<file path="config.mk">
export PLATFORM = asap7
export DESIGN_NAME = dm_arbiter_flat
export DESIGN_NICKNAME = d
export VERILOG_FILES = /design/src/rtl/dm_arbiter_if.sv /design/src/rtl/dm_arbiter.sv /design/src/flat_wrapper.sv
export SDC_FILE = /design/constraint.sdc
export NUM_CORES = 1
export LEC_CHECK = 0
export BUFFER_PORTS_ARGS = -buffer_cell BUFx2_ASAP7_75t_R
export CAP_MARGIN = 30
export CORE_MARGIN = 0.75
export CORE_UTILIZATION = 43
export CORNER = WC
export DETAILED_ROUTE_END_ITERATION = 16
export PLACE_DENSITY = 0.77
export SETUP_SLACK_MARGIN = 20.0
export SLEW_MARGIN = 5
export SYNTH_ARGS = -nofsm -noshare
export SYNTH_HDL_FRONTEND = slang
export SYNTH_SLANG_ARGS = --single-unit
</file>
<file path="constraint.sdc">
# times in ps, capacitances in fF
create_clock -name clk -period 455 [get_ports clk]
set_clock_uncertainty 15 [all_clocks]
set_input_delay 22.75 -clock clk [delete_from_list [all_inputs] [get_ports clk]]
set_output_delay 22.75 -clock clk [all_outputs]
set_load 1 [all_outputs]
</file>
<file path="src/rtl/dm_arbiter_if.sv">
// dm_arbiter_if: core request/ack and data-memory command bus of the arbiter.
interface dm_arbiter_if #(
    parameter int ADDR_W = 16,
    parameter int DATA_W = 16
);
    logic [3:0]          core_status;
    logic [3:0]          req;
    logic [3:0]          req_we;
    logic [4*ADDR_W-1:0] req_addr;
    logic [4*DATA_W-1:0] req_wdata;
    logic [3:0]          grant;
    logic [3:0]          ack;
    logic [DATA_W-1:0]   rdata;
    logic                mem_en;
    logic                mem_we;
    logic [ADDR_W-1:0]   mem_addr;
    logic [DATA_W-1:0]   mem_wdata;
    logic [DATA_W-1:0]   mem_rdata;
    logic                busy;

    modport slave (
        input  core_status, req, req_we, req_addr, req_wdata, mem_rdata,
        output grant, ack, rdata, mem_en, mem_we, mem_addr, mem_wdata, busy
    );

    modport master (
        output core_status, req, req_we, req_addr, req_wdata, mem_rdata,
        input  grant, ack, rdata, mem_en, mem_we, mem_addr, mem_wdata, busy
    );
endinterface

</file>
<file path="src/rtl/dm_arbiter.sv">
// dm_arbiter: 4-core data-memory arbiter, two cycles per access, round-robin;
// define DM_ARB_FIXED_PRIO_EN for fixed priority (core 0 highest).
module dm_arbiter #(
    parameter int ADDR_W = 16,
    parameter int DATA_W = 16
) (
    input logic          clk,
    input logic          rst,
    dm_arbiter_if.slave  bus
);
    typedef enum logic [1:0] {IDLE, GRANT, RESP} state_t;

    state_t              state_q, state_d;
    logic [1:0]          ptr_q, ptr_d;
    logic [3:0]          grant_q, grant_d;
    logic [3:0]          ack_q, ack_d;
    logic                mem_en_q, mem_en_d;
    logic                mem_we_q, mem_we_d;
    logic [ADDR_W-1:0]   mem_addr_q, mem_addr_d;
    logic [DATA_W-1:0]   mem_wdata_q, mem_wdata_d;
    logic [3:0]          elig;
    logic [1:0]          base, idx, win;

    always_comb begin
        // the core being acked this cycle may only re-request from the next cycle
        elig = bus.req & bus.core_status & ~ack_q;
`ifdef DM_ARB_FIXED_PRIO_EN
        base = 2'd0;
`else
        base = ptr_q;
`endif
        idx = 2'd0;
        win = 2'd0;
        // descending scan so the eligible core closest to base wins
        for (int k = 3; k >= 0; k--) begin
            idx = base + 2'(k);
            if (elig[idx]) win = idx;
        end
        state_d     = state_q;
        ptr_d       = ptr_q;
        grant_d     = 4'b0000;
        ack_d       = 4'b0000;
        mem_en_d    = 1'b0;
        mem_we_d    = 1'b0;
        mem_addr_d  = mem_addr_q;
        mem_wdata_d = mem_wdata_q;
        if (state_q == GRANT) begin
            state_d = RESP;
            ack_d   = grant_q;
        end else if (|elig) begin
            state_d     = GRANT;
            grant_d     = 4'b0001 << win;
            mem_en_d    = 1'b1;
            mem_we_d    = bus.req_we[win];
            mem_addr_d  = bus.req_addr[win*ADDR_W +: ADDR_W];
            mem_wdata_d = bus.req_wdata[win*DATA_W +: DATA_W];
`ifndef DM_ARB_FIXED_PRIO_EN
            ptr_d       = win + 2'd1;
`endif
        end else begin
            state_d = IDLE;
        end
    end

    always_ff @(posedge clk or posedge rst) begin
        if (rst) begin
            state_q     <= IDLE;
            ptr_q       <= 2'd0;
            grant_q     <= 4'b0000;
            ack_q       <= 4'b0000;
            mem_en_q    <= 1'b0;
            mem_we_q    <= 1'b0;
            mem_addr_q  <= '0;
            mem_wdata_q <= '0;
        end else begin
            state_q     <= state_d;
            ptr_q       <= ptr_d;
            grant_q     <= grant_d;
            ack_q       <= ack_d;
            mem_en_q    <= mem_en_d;
            mem_we_q    <= mem_we_d;
            mem_addr_q  <= mem_addr_d;
            mem_wdata_q <= mem_wdata_d;
        end
    end

    assign bus.grant     = grant_q;
    assign bus.ack       = ack_q;
    assign bus.rdata     = bus.mem_rdata;
    assign bus.mem_en    = mem_en_q;
    assign bus.mem_we    = mem_we_q;
    assign bus.mem_addr  = mem_addr_q;
    assign bus.mem_wdata = mem_wdata_q;
    assign bus.busy      = state_q != IDLE;
endmodule

</file>
<file path="src/flat_wrapper.sv">
// flat-port wrapper written by rule: the top's interface ports become plain ports
module dm_arbiter_flat 
#(
    parameter int ADDR_W = 16,
    parameter int DATA_W = 16
)
  (clk, rst, bus_core_status, bus_req, bus_req_we, bus_req_addr, bus_req_wdata, bus_mem_rdata, bus_grant, bus_ack, bus_rdata, bus_mem_en, bus_mem_we, bus_mem_addr, bus_mem_wdata, bus_busy);
  dm_arbiter_if #(.ADDR_W(ADDR_W), .DATA_W(DATA_W)) bus_i ();
  input logic clk;
  input logic rst;
  input wire logic [$bits(bus_i.core_status)-1:0] bus_core_status;
  input wire logic [$bits(bus_i.req)-1:0] bus_req;
  input wire logic [$bits(bus_i.req_we)-1:0] bus_req_we;
  input wire logic [$bits(bus_i.req_addr)-1:0] bus_req_addr;
  input wire logic [$bits(bus_i.req_wdata)-1:0] bus_req_wdata;
  input wire logic [$bits(bus_i.mem_rdata)-1:0] bus_mem_rdata;
  output wire logic [$bits(bus_i.grant)-1:0] bus_grant;
  output wire logic [$bits(bus_i.ack)-1:0] bus_ack;
  output wire logic [$bits(bus_i.rdata)-1:0] bus_rdata;
  output wire logic [$bits(bus_i.mem_en)-1:0] bus_mem_en;
  output wire logic [$bits(bus_i.mem_we)-1:0] bus_mem_we;
  output wire logic [$bits(bus_i.mem_addr)-1:0] bus_mem_addr;
  output wire logic [$bits(bus_i.mem_wdata)-1:0] bus_mem_wdata;
  output wire logic [$bits(bus_i.busy)-1:0] bus_busy;
  assign bus_i.core_status = bus_core_status;
  assign bus_i.req = bus_req;
  assign bus_i.req_we = bus_req_we;
  assign bus_i.req_addr = bus_req_addr;
  assign bus_i.req_wdata = bus_req_wdata;
  assign bus_i.mem_rdata = bus_mem_rdata;
  assign bus_grant = bus_i.grant;
  assign bus_ack = bus_i.ack;
  assign bus_rdata = bus_i.rdata;
  assign bus_mem_en = bus_i.mem_en;
  assign bus_mem_we = bus_i.mem_we;
  assign bus_mem_addr = bus_i.mem_addr;
  assign bus_mem_wdata = bus_i.mem_wdata;
  assign bus_busy = bus_i.busy;
  dm_arbiter #(.ADDR_W(ADDR_W), .DATA_W(DATA_W)) u_core (.clk(clk), .rst(rst), .bus(bus_i));
endmodule
</file>
# Yosys cells after proc, flatten, opt, wreduce, memory -nomap -nowiden
# Index checks and enable logic that the tools add are counted.
# classes
n_mux,23
bitwise,4
shifts,3
n_reduce_logical,3
n_addsub,4
eq_ne,1
n_lt_le_gt_ge,5
# ops
cell,count
$shiftx A64 B7 Y16,2
$lt A2 B3 Y1 const B,5
$mux W4,3
$bmux W1 S2,5
$mux W1,10
$mux W2,5
$and A4 B4 Y4,2
$add A2 B1 Y2 const B,2
$add A2 B2 Y2 const B,2
$not A4 Y4,1
$reduce_or A4 Y1,1
$shl A1 B2 Y4 const A,1
$eq A2 B1 Y1 const B,1
$reduce_and A2 Y1,1
$reduce_bool A2 Y1,1
$not A1 Y1,1
# word_totals
in_bits,158
register_bits,46
wordCells,51
output_inout_bits,59

# Depth between registers and ports, before layout
# Gate-level depths: netlist of run 1.
# logic_depth
word_depth,12
ltp_mapped,9
mapped_depth_nobuf,6

# Least setup slack after synthesis of run 1
# OpenSTA, ideal clock, no wires.
# synth_timing
path_kind,flip-flop to flip-flop
startpoint,reg u_core.ack_q[1] (netlist: u_core.bus.ack[1])
endpoint,reg u_core.mem_addr_q[2] (netlist: u_core.bus.mem_addr[2])
setup_slack_ps,-61.9
arrival_time_ps,469.5
n_path_buf,2
setup_time_ps,32.4
period_less_slack_ps,516.9
t_required_ps,407.6
stages_incl_launch_ff,9
cell_sequence,DFFASRHQNx1 -> AO33x2 -> OAI22x1 -> AO211x2 -> BUFx3 -> AO21x1 -> OA22x2 -> OA211x2 -> BUFx6f
# synth_via
elab_chain_len,9
word_cells_on_any_way,17
classes_between,shift: 1; mux: 12; bitwise: 2; reduce/logical: 2
# synth_rtl
element,line_no,source
"start, declared",dm_arbiter.sv:16,"logic [3:0] ack_q, ack_d;"
"start signal, assigned",dm_arbiter.sv:79,ack_q <= ack_d;
$not A4 Y4 *,dm_arbiter.sv:26,elig = bus.req & bus.core_status & ~ack_q;
$and A4 B4 Y4 *,dm_arbiter.sv:26,
$bmux W1 S2,dm_arbiter.sv:37,if (elig[idx]) win = idx;
$mux W1 (implied by the code),dm_arbiter.sv:37,
$mux W2 (4 in series),dm_arbiter.sv:37,
$shiftx A64 B7 Y16,dm_arbiter.sv:55,mem_addr_d = bus.req_addr[win*ADDR_W +: ADDR_W];
"end signal, assigned",dm_arbiter.sv:82,mem_addr_q <= mem_addr_d;
"end, declared",dm_arbiter.sv:19,"logic [ADDR_W-1:0] mem_addr_q, mem_addr_d;"
# Every way passes the cells marked *; elsewhere a longest branch is shown, timed or not. The select of a mux whose other input is x is not followed.
# A chain may end at the register's enable or synchronous reset.

# Worst setup path in the final report of run 1
# layout_timing
startpoint,reg u_core.ack_q[0] (netlist: u_core.bus.ack[0])
endpoint,reg u_core.mem_addr_q[11] (netlist: u_core.bus.mem_addr[11])
# The elaborated chain is that of the path after synthesis.

==> results of run 1 <==
==> cell type report <==
type	count	area share, %
multi-input combinational	236	37.1
sequential	45	25.0
tie	45	2.88
clock buffer	7	1.11
inverter	51	3.31
tap	80	3.42
timing repair buffer	244	27.2
==> routing by layer <==
metal / share of wire, % / up-vias
M1: - / 1762
M2: 33 / 2446
M3: 46 / 400
M4: 16 / 125
M5: 5.2 / 2
M6: 0 / 0
M7: 0 / -
==> cells in the mapped netlist <==
library cell / number / area [um^2]
INVx1: 50 / 2.19
DFFASRHQNx1: 45 / 17.1
OA21x2: 35 / 3.57
AO21x1: 34 / 2.97
OR3x1: 34 / 2.97
AND2x2: 33 / 2.89
OA211x2: 33 / 3.85
OA22x2: 32 / 4.67
BUFx2: 31 / 2.26
BUFx6f: 20 / 2.92
BUFx3: 16 / 1.40
AND3x1: 10 / 0.875
NAND2x1: 4 / 0.350
NOR2x1: 4 / 0.350
AO211x2: 3 / 0.700
BUFx12f: 3 / 0.787
AO33x2: 2 / 0.292
AOI21x1: 2 / 0.233
BUFx4f: 2 / 0.233
NAND3x1: 2 / 0.321
AND4x1: 1 / 0.102
AND5x1: 1 / 0.117
AO31x2: 1 / 0.233
AOI211x1: 1 / 0.175
INVx2: 1 / 0.0583
OAI22x1: 1 / 0.146
OR2x6: 1 / 0.175
TIEHIx1: 1 / 0.0437
XNOR2x2: 1 / 0.160
==> flip-flops by register name, summed over array words and instances, names as in the netlist <==
register              count
u_core.bus.mem_addr      16
u_core.bus.ack            4
u_core.bus.mem_wdata     16
u_core.state_q            2
u_core.bus.grant          4
u_core.base               2
u_core.bus.mem_we         1
==> worst max path at each step <==
stage / start / end / slack (ps)
floorplan: u_core.bus.ack[1] / u_core.bus.mem_addr[2] / -60
global placement: u_core.bus.ack[0] / u_core.bus.mem_addr[2] / -12
detailed placement: u_core.bus.ack[0] / u_core.bus.mem_wdata[13] / -25
CTS: u_core.bus.ack[0] / u_core.bus.mem_addr[11] / -21
global route: u_core.bus.ack[1] / u_core.bus.mem_addr[7] / -40
finish: u_core.bus.ack[0] / u_core.bus.mem_addr[11] / -30
==> power by group through the flow <==
stage	Clock, mW	Sequential, mW	Combinational (mW)
floorplan	0	0.172	0.402
global placement	0	0.171	0.376
detailed placement	0	0.171	0.380
CTS	0.0524	0.169	0.386
global route	0.0552	0.170	0.415
finish	0.0513	0.169	0.396
==> logic make-up (layout without fill, tap and decap cells) <==
kind of cell           after synthesis  after routing  synth area share [%]
AO/OA/AOI/OAI                      144            144                  32.3
buffers and inverters              123            302                  18.9
AND/OR/NAND/NOR                     90             91                  15.6
flip-flops                          45             45                  32.7
other                                1             45                0.0840
XOR/XNOR                             1              1                 0.308
==> placed cells by master (no fill, tap or decap), types with 3 or more instances in the layout <==
master and instances:
AND3x1 10, AND2x2 33, BUFx4 5, BUFx6f 9, DFFASRHQNx1 45, OA21x2 35, BUFx3 3, TIEHIx1 45
NOR2x1 4, OA22x2 32, BUFx2 231, OR3x1 34, OA211x2 33, NAND2x1 4, INVx1 49, AO211x2 3
AO21x1 34
==> worst max-delay path, delay by kind of cell (launching register included) <==
kind | cells | cell delay [ps]
compound gates | 6 | 288
buf+inv | 1 | 39
flops | 1 | 112
==> per-stage QoR <==
stage | TNS [ps] | std cells
after floorplan | -1806 | 448
after global placement | -298 | 665
after detailed placement | -698 | 665
after CTS | -570 | 694
after global routing | -1092 | 708
final | -815 | 708
==> timing repair <==
item                                   4_1_cts  5_1_grt
pin swaps                                    2        4
setup endpoints to repair                   33       34
setup buffers                                3        5
gates resized for setup                      3        2
endpoints found under the hold margin       29        8
hold buffers                                19        8
gates cloned                                 0        1
==> reports/metrics.cfg, run 1 <==
[status]
status = finished, violations left
violations = negative setup slack

[grt]
grt_max_degree = 66
use_m4_pct = 4.14
first_global_vias = 4661
grt_busiest_layer = M2
overflow = 0
use_m2_pct = 21.9
grt_pass1_wl_um = 2060
m3_usage_pct = 20.6
track_usage_pct = 10.1

[pwr]
swShare_pct = 34.2
p_int_mw = 0.404
pwr-share-comb_pct = 64.3
peakVddDrop_mv = 4.62
p_clk_share_pct = 8.3
power_frac_seq_pct = 27.4
leakage_nw = 700
switchingPower_mw = 0.211
power_density_nw_per_um2 = 9010
total_power_mw = 0.615

[route]
dr_wl_m4_um = 218
drtAntennaViolNets = 0
wl_per_cell_um = 1.94
m3WireLength_um = 637
drc = 0
drtIter0Drc = 102
wl_m2_um = 448
wl_um = 1380
dr.pass1.iters = 4
vias = 4735
viasPerCell = 6.69

[synthesis]
ys_seq_area_share_pct = 32.7
synth.avg_cell_area_um2 = 0.129
ys_seq_elements = 45
synthesis.area_um2 = 52.1
yosys_warnings = 1
ys_types = 29
synthCells = 404

[sta]
hold_viol = 0
period_share_pct = 107
drv_slew = 0
worst_pin_slew_ps = 151
fmax_ghz = 2.06
max-slew-margin-rel_pct = 52.9
whs_ps = 2.33
fin_crit_ps = 485
setup_violations = 32
setup_ws_ps = -30.4
rsz0062_at_grt = true

[hold_path]
hold_path_end = u_core.bus.mem_addr[7]
whs_path_depth = 3
hp-class = primary input to flop
min_from = bus_req_addr[23]

[setup_path]
cp.arrival_ps = 526
crit_path_cell_trace = AO33x2, OAI22x1, AO211x2, BUFx6f, AO21x1, OA22x2, OA211x2
worstSetupPathType = flop to flop
rr_startpoint = u_core.bus.ack[0]
cp_slowest_cell = DFFASRHQNx1
required_ps = 496
worstSetupEndpointType = flop
crit_fanout = 11
r2r.worst_path.cells = 7
max_stage_delay_ps = 112
r2r_end = u_core.bus.mem_addr[11]
startpoint_type = flop
reg2reg_slack_ps = -30

[clock_tree]
cts_made_buffers = 5
clkSinkCount = 45
clock_latency_ps = 82
h-tree-depth = 2
path_clk_slew_ps = 38
clockBufferDepth = 2
clock-root-buffer = BUFx4
cts_tree = done

[cells_and_area]
area_delta_synth_final_pct = 31.1
final_net_count = 786
final_util_pct = 57.7
nFillCells = 616
num_antenna_cells = 0
ff_latch_area_um2 = 17.1
multi_input_area_um2 = 25.3
drive_gt1_share_pct = 62.9
final_area_um2 = 68.3

[floorplan]
pin_count = 217
dieArea_um2 = 156
die_w_um = 12.5
core_um2 = 118
row_count = 40
die_y_um = 12.5
initial_utilization_pct = 44.0

[placement]
portBuffers = 184
place_hpwl_um = 1000
dpl_cell_area_um2 = 64.6
gp_congestion = 0.559
pre_cts_slack_ps = -25.4

[flow_run]
drv_cap = 0

Note: power is estimated with default switching activity, not from simulation.
==> inputs of run 2 (changes only) <==
SETUP_SLACK_MARGIN = 50.0   (was 20.0)
==> run 2 against run 1 <==
  * First-iteration DRC count is 9.8% lower
  * The flow still finishes with violations (negative setup slack)
  * Worst setup slack better by 7.0 ps
  * Non-clock buffer count is 2 lower
  * Critical endpoint is now u_core.bus.mem_addr[9]
  * Register-to-register slack better by 7 ps
==> reports/metrics.cfg, run 2 (same netlist as run 1, synthesis figures left out) <==
[status]
status = finished, violations left  ; unchanged
violations = negative setup slack  ; unchanged

[sta]
rsz0062_at_grt = true  ; unchanged
fin_crit_ps = 478  ; was 485 ps
worst_pin_slew_ps = 154  ; was 151 ps
period_share_pct = 105  ; was 107%
fmax_ghz = 2.09  ; was 2.06 GHz
hold_viol = 0  ; unchanged
setup_ws_ps = -23.4  ; was -30.4 ps
setup_violations = 33  ; was 32
drv_slew = 0  ; unchanged
max-slew-margin-rel_pct = 51.8  ; was 52.9%

[pwr]
peakVddDrop_mv = 4.80  ; was 4.62 mV
power_density_nw_per_um2 = 9180  ; was 9010 nW/um^2
leakage_nw = 714  ; was 700 nW
total_power_mw = 0.633  ; was 0.615 mW

[setup_path]
worstSetupPathType = flop to flop  ; unchanged
worstSetupEndpointType = flop  ; unchanged
rr_startpoint = u_core.base[1]  ; was u_core.bus.ack[0]
cp.arrival_ps = 519  ; was 526 ps
crit_path_cell_trace = AND5x1, AO31x2, AO211x2, BUFx12f, AO21x1, OA22x2, OA211x2  ; was AO33x2, OAI22x1, AO211x2, BUFx6f, AO21x1, OA22x2, OA211x2
reg2reg_slack_ps = -23  ; was -30 ps
r2r.worst_path.cells = 7  ; unchanged
startpoint_type = flop  ; unchanged
max_stage_delay_ps = 109  ; was 112 ps
cp_num_buf_inv = 1  ; unchanged
crit_fanout = 28  ; was 11
required_ps = 496  ; about the same
r2r_end = u_core.bus.mem_addr[9]  ; was u_core.bus.mem_addr[11]
cp_slowest_cell = DFFASRHQNx1  ; unchanged
critPathTopFamily = compound AO/OA/AOI/OAI gates  ; unchanged

[clock_tree]
clockBufferDepth = 2  ; unchanged
clock_latency_ps = 84  ; was 82 ps
cts_tree = done  ; unchanged
clock-root-buffer = BUFx4  ; unchanged
cts_made_buffers = 5  ; unchanged
h-tree-depth = 2  ; unchanged
clkSinkCount = 45  ; unchanged
path_clk_slew_ps = 38  ; about the same

[route]
dr.pass1.iters = 4  ; unchanged
viasPerCell = 6.64  ; was 6.69
dr_wl_m4_um = 201  ; was 218 um
wl_m2_um = 460  ; was 448 um
drc = 0  ; unchanged
m3WireLength_um = 626  ; was 637 um
vias = 4704  ; was 4735
wl_um = 1360  ; was 1380 um
drtAntennaViolNets = 0  ; unchanged
drtIter0Drc = 92  ; was 102
wl_per_cell_um = 1.92  ; was 1.94 um

[grt]
overflow = 0  ; unchanged
first_global_vias = 4562  ; was 4661
grt_pass1_wl_um = 2070  ; was 2060 um
track_usage_pct = 10.3  ; was 10.1%
grt_max_degree = 33  ; was 66

[placement]
dpl_cell_area_um2 = 64.6  ; about the same
place_hpwl_um = 1000  ; about the same
portBuffers = 184  ; unchanged
pre_cts_slack_ps = -40.7  ; was -25.4 ps
gp_congestion = 0.575  ; was 0.559

[floorplan]
pin_count = 217  ; unchanged
initial_utilization_pct = 44.0  ; unchanged
core_um2 = 118  ; unchanged
die_w_um = 12.5  ; unchanged
dieArea_um2 = 156  ; unchanged
die_y_um = 12.5  ; unchanged
row_count = 40  ; unchanged

[cells_and_area]
final_area_um2 = 69.0  ; was 68.3 um^2
final_net_count = 785  ; was 786
area_delta_synth_final_pct = 32.4  ; was 31.1%
nFillCells = 633  ; was 616
final_util_pct = 58.3  ; was 57.7%
final_cell_mix = BUFx2, INVx1, DFFASRHQNx1, TIEHIx1, OA21x2  ; unchanged
num_antenna_cells = 0  ; unchanged
final_common_cell = BUFx2  ; unchanged
drive_gt1_share_pct = 63.2  ; was 62.9%

[hold_path]
min_from = bus_req_addr[22]  ; was bus_req_addr[23]
hold_path_end = u_core.bus.mem_addr[6]  ; was u_core.bus.mem_addr[7]
hp-class = primary input to flop  ; unchanged
whs_path_depth = 3  ; unchanged

[flow_run]
drv_cap = 0  ; unchanged

[run 2: cell types whose count changed in the layout (fill, tap and decap cells not counted)]
cell and delta:
BUFx6f -1, BUFx10 +1, INVx2 +1, BUFx3 +4, NOR2x1 -1, BUFx4f -2
BUFx8 +1, NOR2x2 +1, INVx1 -1, BUFx2 -6, OR2x6 +1, BUFx12f +2
[run 2: final cells by class]
type                       instances  area (um^2)  area share, %
multi-input combinational        237         25.6           37.1
tie                               45         1.97           2.85
tap                               80         2.33           3.38
timing repair buffer             242         18.7           27.1
inverter                          51         2.27           3.30
clock buffer                       8         1.06           1.54
sequential                        45         17.1           24.7
[run 2: power breakdown]
part	switching (mW)	total (mW)	internal, mW
clock	0.0291	0.0634	0.0343
sequential	0.0154	0.169	0.154
combinational	0.168	0.401	0.232
[run 2: stage by stage]
| stage | std cells | TNS, ps | hold slack, ps |
|---|---|---|---|
| 2_1_floorplan | 448 | -1806 | 51.4 |
| 3_3_place_gp | 665 | -962 | 30.5 |
| 3_5_place_dp | 665 | -1284 | 30.5 |
| 4_1_cts | 701 | -416 | 0.0546 |
| 5_1_grt | 708 | -836 | 0.0505 |
| 6_report | 708 | -519 | 2.35 |
[run 2: what timing repair did]
| item | CTS | global route |
|---|---|---|
| hold buffers | 22 | 7 |
| cloned | 2 | 0 |
| pin swaps | 4 | 4 |
| resized for setup | 12 | 8 |
| endpoints found under the hold margin | 41 | 7 |
| setup buffers | 4 | 0 |
| endpoints found under the setup margin | 39 | 39 |
[run 2: worst min-delay path: cells and delay by family]
family | cells | cell delay (ps)
compound gates | 1 | 33
simple gates | 1 | 19
buf+inv | 1 | 19
[run 2: layer usage]
metal | GRT usage (%) | up-vias | part of all wire [%]
M7 | 0 | - | 0
M6 | 0.125 | 0 | 0
M5 | 3.05 | 6 | 5.1
M4 | 3.99 | 130 | 15
M3 | 20.2 | 405 | 46
M2 | 23.4 | 2401 | 34
M1 | - | 1762 | -
[run 2: worst max-delay path by stage]
stage                            startpoint                  endpoint  cells after the start  slack (ps)
after detailed placement  u_core.bus.ack[0]  u_core.bus.mem_wdata[10]                      6         -41
after CTS                    u_core.base[1]   u_core.bus.mem_wdata[5]                      7         -17
after floorplan           u_core.bus.ack[1]    u_core.bus.mem_addr[2]                      8         -60
after global routing         u_core.base[1]    u_core.bus.mem_addr[9]                      7         -32
final                        u_core.base[1]    u_core.bus.mem_addr[9]                      7         -23
after global placement    u_core.bus.ack[0]   u_core.bus.mem_addr[10]                      6         -31
==> inputs of run 3 (changes only) <==
CORE_UTILIZATION = 48   (was 43)
PLACE_DENSITY = 0.82   (was 0.77)
clock period = 528 ps   (was 455 ps; I/O delays follow)
==> run 3 against run 2 <==
  * The run now ends clean
  * Worst hold slack got worse by 0.56 ps
  * Wire length increased by 0.96%
  * Core utilization increased by 7.1 points
  * Cell area increased by 0.82%
  * Clock power decreased by 40%
  * Largest power group unchanged
==> reports/metrics.cfg, run 3 (same netlist as run 1, synthesis figures left out) <==
[status]
status = complete, no violations  ; was finished, violations left

[setup_path]
crit_fanout = 30  ; was 28
rr_startpoint = u_core.bus.ack[0]  ; was u_core.base[1]
cp.arrival_ps = 528  ; was 519 ps
worstSetupPathType = flop to flop  ; unchanged
startpoint_type = flop  ; unchanged
crit_path_start = u_core.bus.ack[0]  ; was u_core.base[1]
cp_slowest_cell = DFFASRHQNx1  ; unchanged
critPathTopFamily = compound AO/OA/AOI/OAI gates  ; unchanged
max_stage_delay_ps = 119  ; was 109 ps
required_ps = 571  ; was 496 ps
crit_path_cell_trace = AND5x1, AO31x2, AO211x2, BUFx6f, AO21x1, OA22x2, OA211x2  ; was AND5x1, AO31x2, AO211x2, BUFx12f, AO21x1, OA22x2, OA211x2
worstSetupEndpointType = flop  ; unchanged
cp_num_buf_inv = 1  ; unchanged

[cells_and_area]
nFillCells = 496  ; was 633
area_delta_synth_final_pct = 33.5  ; was 32.4%
ff_latch_area_um2 = 17.1  ; unchanged
final_net_count = 811  ; was 785
drive_gt1_share_pct = 64.5  ; was 63.2%
multi_input_area_um2 = 25.5  ; was 25.6 um^2
final_cell_mix = BUFx2, INVx1, DFFASRHQNx1, TIEHIx1, OA21x2  ; unchanged
final_area_um2 = 69.5  ; was 69.0 um^2
final_util_pct = 65.4  ; was 58.3%
num_antenna_cells = 0  ; unchanged
final_cells = 730  ; was 708
final_common_cell = BUFx2  ; unchanged

[floorplan]
dieArea_um2 = 142  ; was 156 um^2
core_um2 = 106  ; was 118 um^2
row_count = 38  ; was 40
initial_utilization_pct = 49.0  ; was 44.0%
die_w_um = 11.9  ; was 12.5 um
die_y_um = 11.9  ; was 12.5 um
pin_count = 217  ; unchanged

[sta]
period_share_pct = 91.8  ; was 105%
hold_viol = 0  ; unchanged
setup_violations = 0  ; was 33
tns_ps = 0  ; was -519 ps
max-slew-margin-rel_pct = 18.3  ; was 51.8%
fmax_ghz = 2.06  ; was 2.09 GHz
fin_crit_ps = 485  ; was 478 ps
whs_ps = 1.79  ; was 2.35 ps
rsz0062_at_grt = true  ; unchanged
worst_pin_slew_ps = 261  ; was 154 ps
drv_slew = 0  ; unchanged

[placement]
dpl_cell_area_um2 = 63.1  ; was 64.6 um^2
gp_congestion = 0.562  ; was 0.575
place_hpwl_um = 955  ; was 1000 um
portBuffers = 184  ; unchanged
dp_cells = 649  ; was 665

[clock_tree]
clockBufferDepth = 2  ; unchanged
cts_tree = done  ; unchanged
clock_latency_ps = 86  ; was 84 ps
cts_made_buffers = 5  ; unchanged
path_clk_slew_ps = 71  ; was 38 ps
clkSinkCount = 45  ; unchanged
clock-root-buffer = BUFx2  ; was BUFx4
h-tree-depth = 2  ; unchanged

[route]
wl_per_cell_um = 1.88  ; was 1.92 um
viasPerCell = 6.59  ; was 6.64
wl_um = 1370  ; was 1360 um
drc = 0  ; unchanged
vias = 4808  ; was 4704
wl_m2_um = 433  ; was 460 um
m3WireLength_um = 667  ; was 626 um
dr.pass1.iters = 3  ; was 4
dr_wl_m4_um = 194  ; was 201 um
drtAntennaViolNets = 0  ; unchanged
drtIter0Drc = 88  ; was 92

[grt]
grt_max_degree = 39  ; was 33
first_global_vias = 4880  ; was 4562
grt_pass1_wl_um = 2140  ; was 2070 um
overflow = 0  ; unchanged
track_usage_pct = 11.6  ; was 10.3%

[hold_path]
hp-class = primary input to asynchronous set/reset pin  ; was primary input to flop

[pwr]
pwr-share-comb_pct = 64.8  ; was 63.3%
swShare_pct = 35.5  ; was 33.6%
leakage_nw = 705  ; was 714 nW
power_frac_seq_pct = 27.9  ; was 26.7%
p_clk_share_pct = 7.3  ; was 10.0%
p_int_mw = 0.334  ; was 0.420 mW
power_density_nw_per_um2 = 7460  ; was 9180 nW/um^2
switchingPower_mw = 0.184  ; was 0.213 mW
peakVddDrop_mv = 3.25  ; was 4.80 mV

[flow_run]
drv_cap = 0  ; unchanged

==> run 3: cell types whose count changed in the layout (fill, tap and decap cells not counted), moves of 2 or more <==
cell and change:
BUFx12f -2, BUFx2 +40, BUFx4 -5, BUFx8 -2
BUFx6f -5, BUFx3 -3
==> run 3: worst reg2reg max path: cells and delay by family (launching register included) <==
kind                   cells  stage delay, ps
and+or+nand+nor            1              68
buffers and inverters      1              44
AOI/OAI and AO/OA          5             211
DFF                        1             119
==> run 3: area by class of cell <==
cell class | count | area share (%)
clock buffers | 5 | 0.524
tie cells | 45 | 2.83
well taps | 76 | 3.19
flip-flops and latches | 45 | 24.5
repair buffers | 268 | 28.7
clock inverters | 3 | 0.377
multi-input cells | 237 | 36.6
inverters | 51 | 3.25
==> run 3: what timing repair did <==
| action | in CTS | in global routing |
|---|---|---|
| hold buffers | 63 | 3 |
| hold endpoints to repair | 70 | 3 |
| gates cloned | 1 | 1 |
| resized for setup | 14 | 2 |
| pin swaps | 1 | 2 |
| endpoints found under the setup margin | 32 | 32 |
| setup buffers | 5 | 0 |
==> run 3: power groups by stage <==
stage	registers [mW]	logic (mW)	clock network [mW]
after floorplan	0.149	0.346	0
after global placement	0.148	0.311	0
after detailed placement	0.148	0.315	0
after CTS	0.145	0.332	0.0387
after global routing	0.147	0.352	0.0411
final	0.145	0.336	0.0380
==> run 3: path summary, 6_finish.rpt <==
| path | slack [ps] | cells after the start | endpoint |
|---|---|---|---|
| hold / removal | 2 | 3 | u_core.bus.mem_wdata[0] |
| setup / recovery | 43 | 7 | u_core.bus.mem_addr[12] |
| min in group clk | 13 | 5 | u_core.bus.mem_we |
| setup reg to reg | 43 | 7 | u_core.bus.mem_addr[12] |
| hold reg to reg | 79 | 2 | u_core.bus.ack[2] |
| max in group asynchronous | 334 | 4 | u_core.bus.mem_wdata[6] |
==> run 3: routing by layer <==
metal | up-vias | track usage [%]
M5 | 2 | 3.78
M1 | 1814 | -
M2 | 2440 | 23.9
M4 | 126 | 4.23
M7 | - | 0
M6 | 0 | 0.0463
M3 | 426 | 24.7
==> run 3: through the flow <==
step / setup slack (ps) / total power, mW
4_1_cts: 50.4 / 0.516
3_3_place_gp: 30.9 / 0.459
6_report: 43.3 / 0.519
5_1_grt: 37.6 / 0.539
3_5_place_dp: 27.9 / 0.463
2_1_floorplan: 12.7 / 0.495
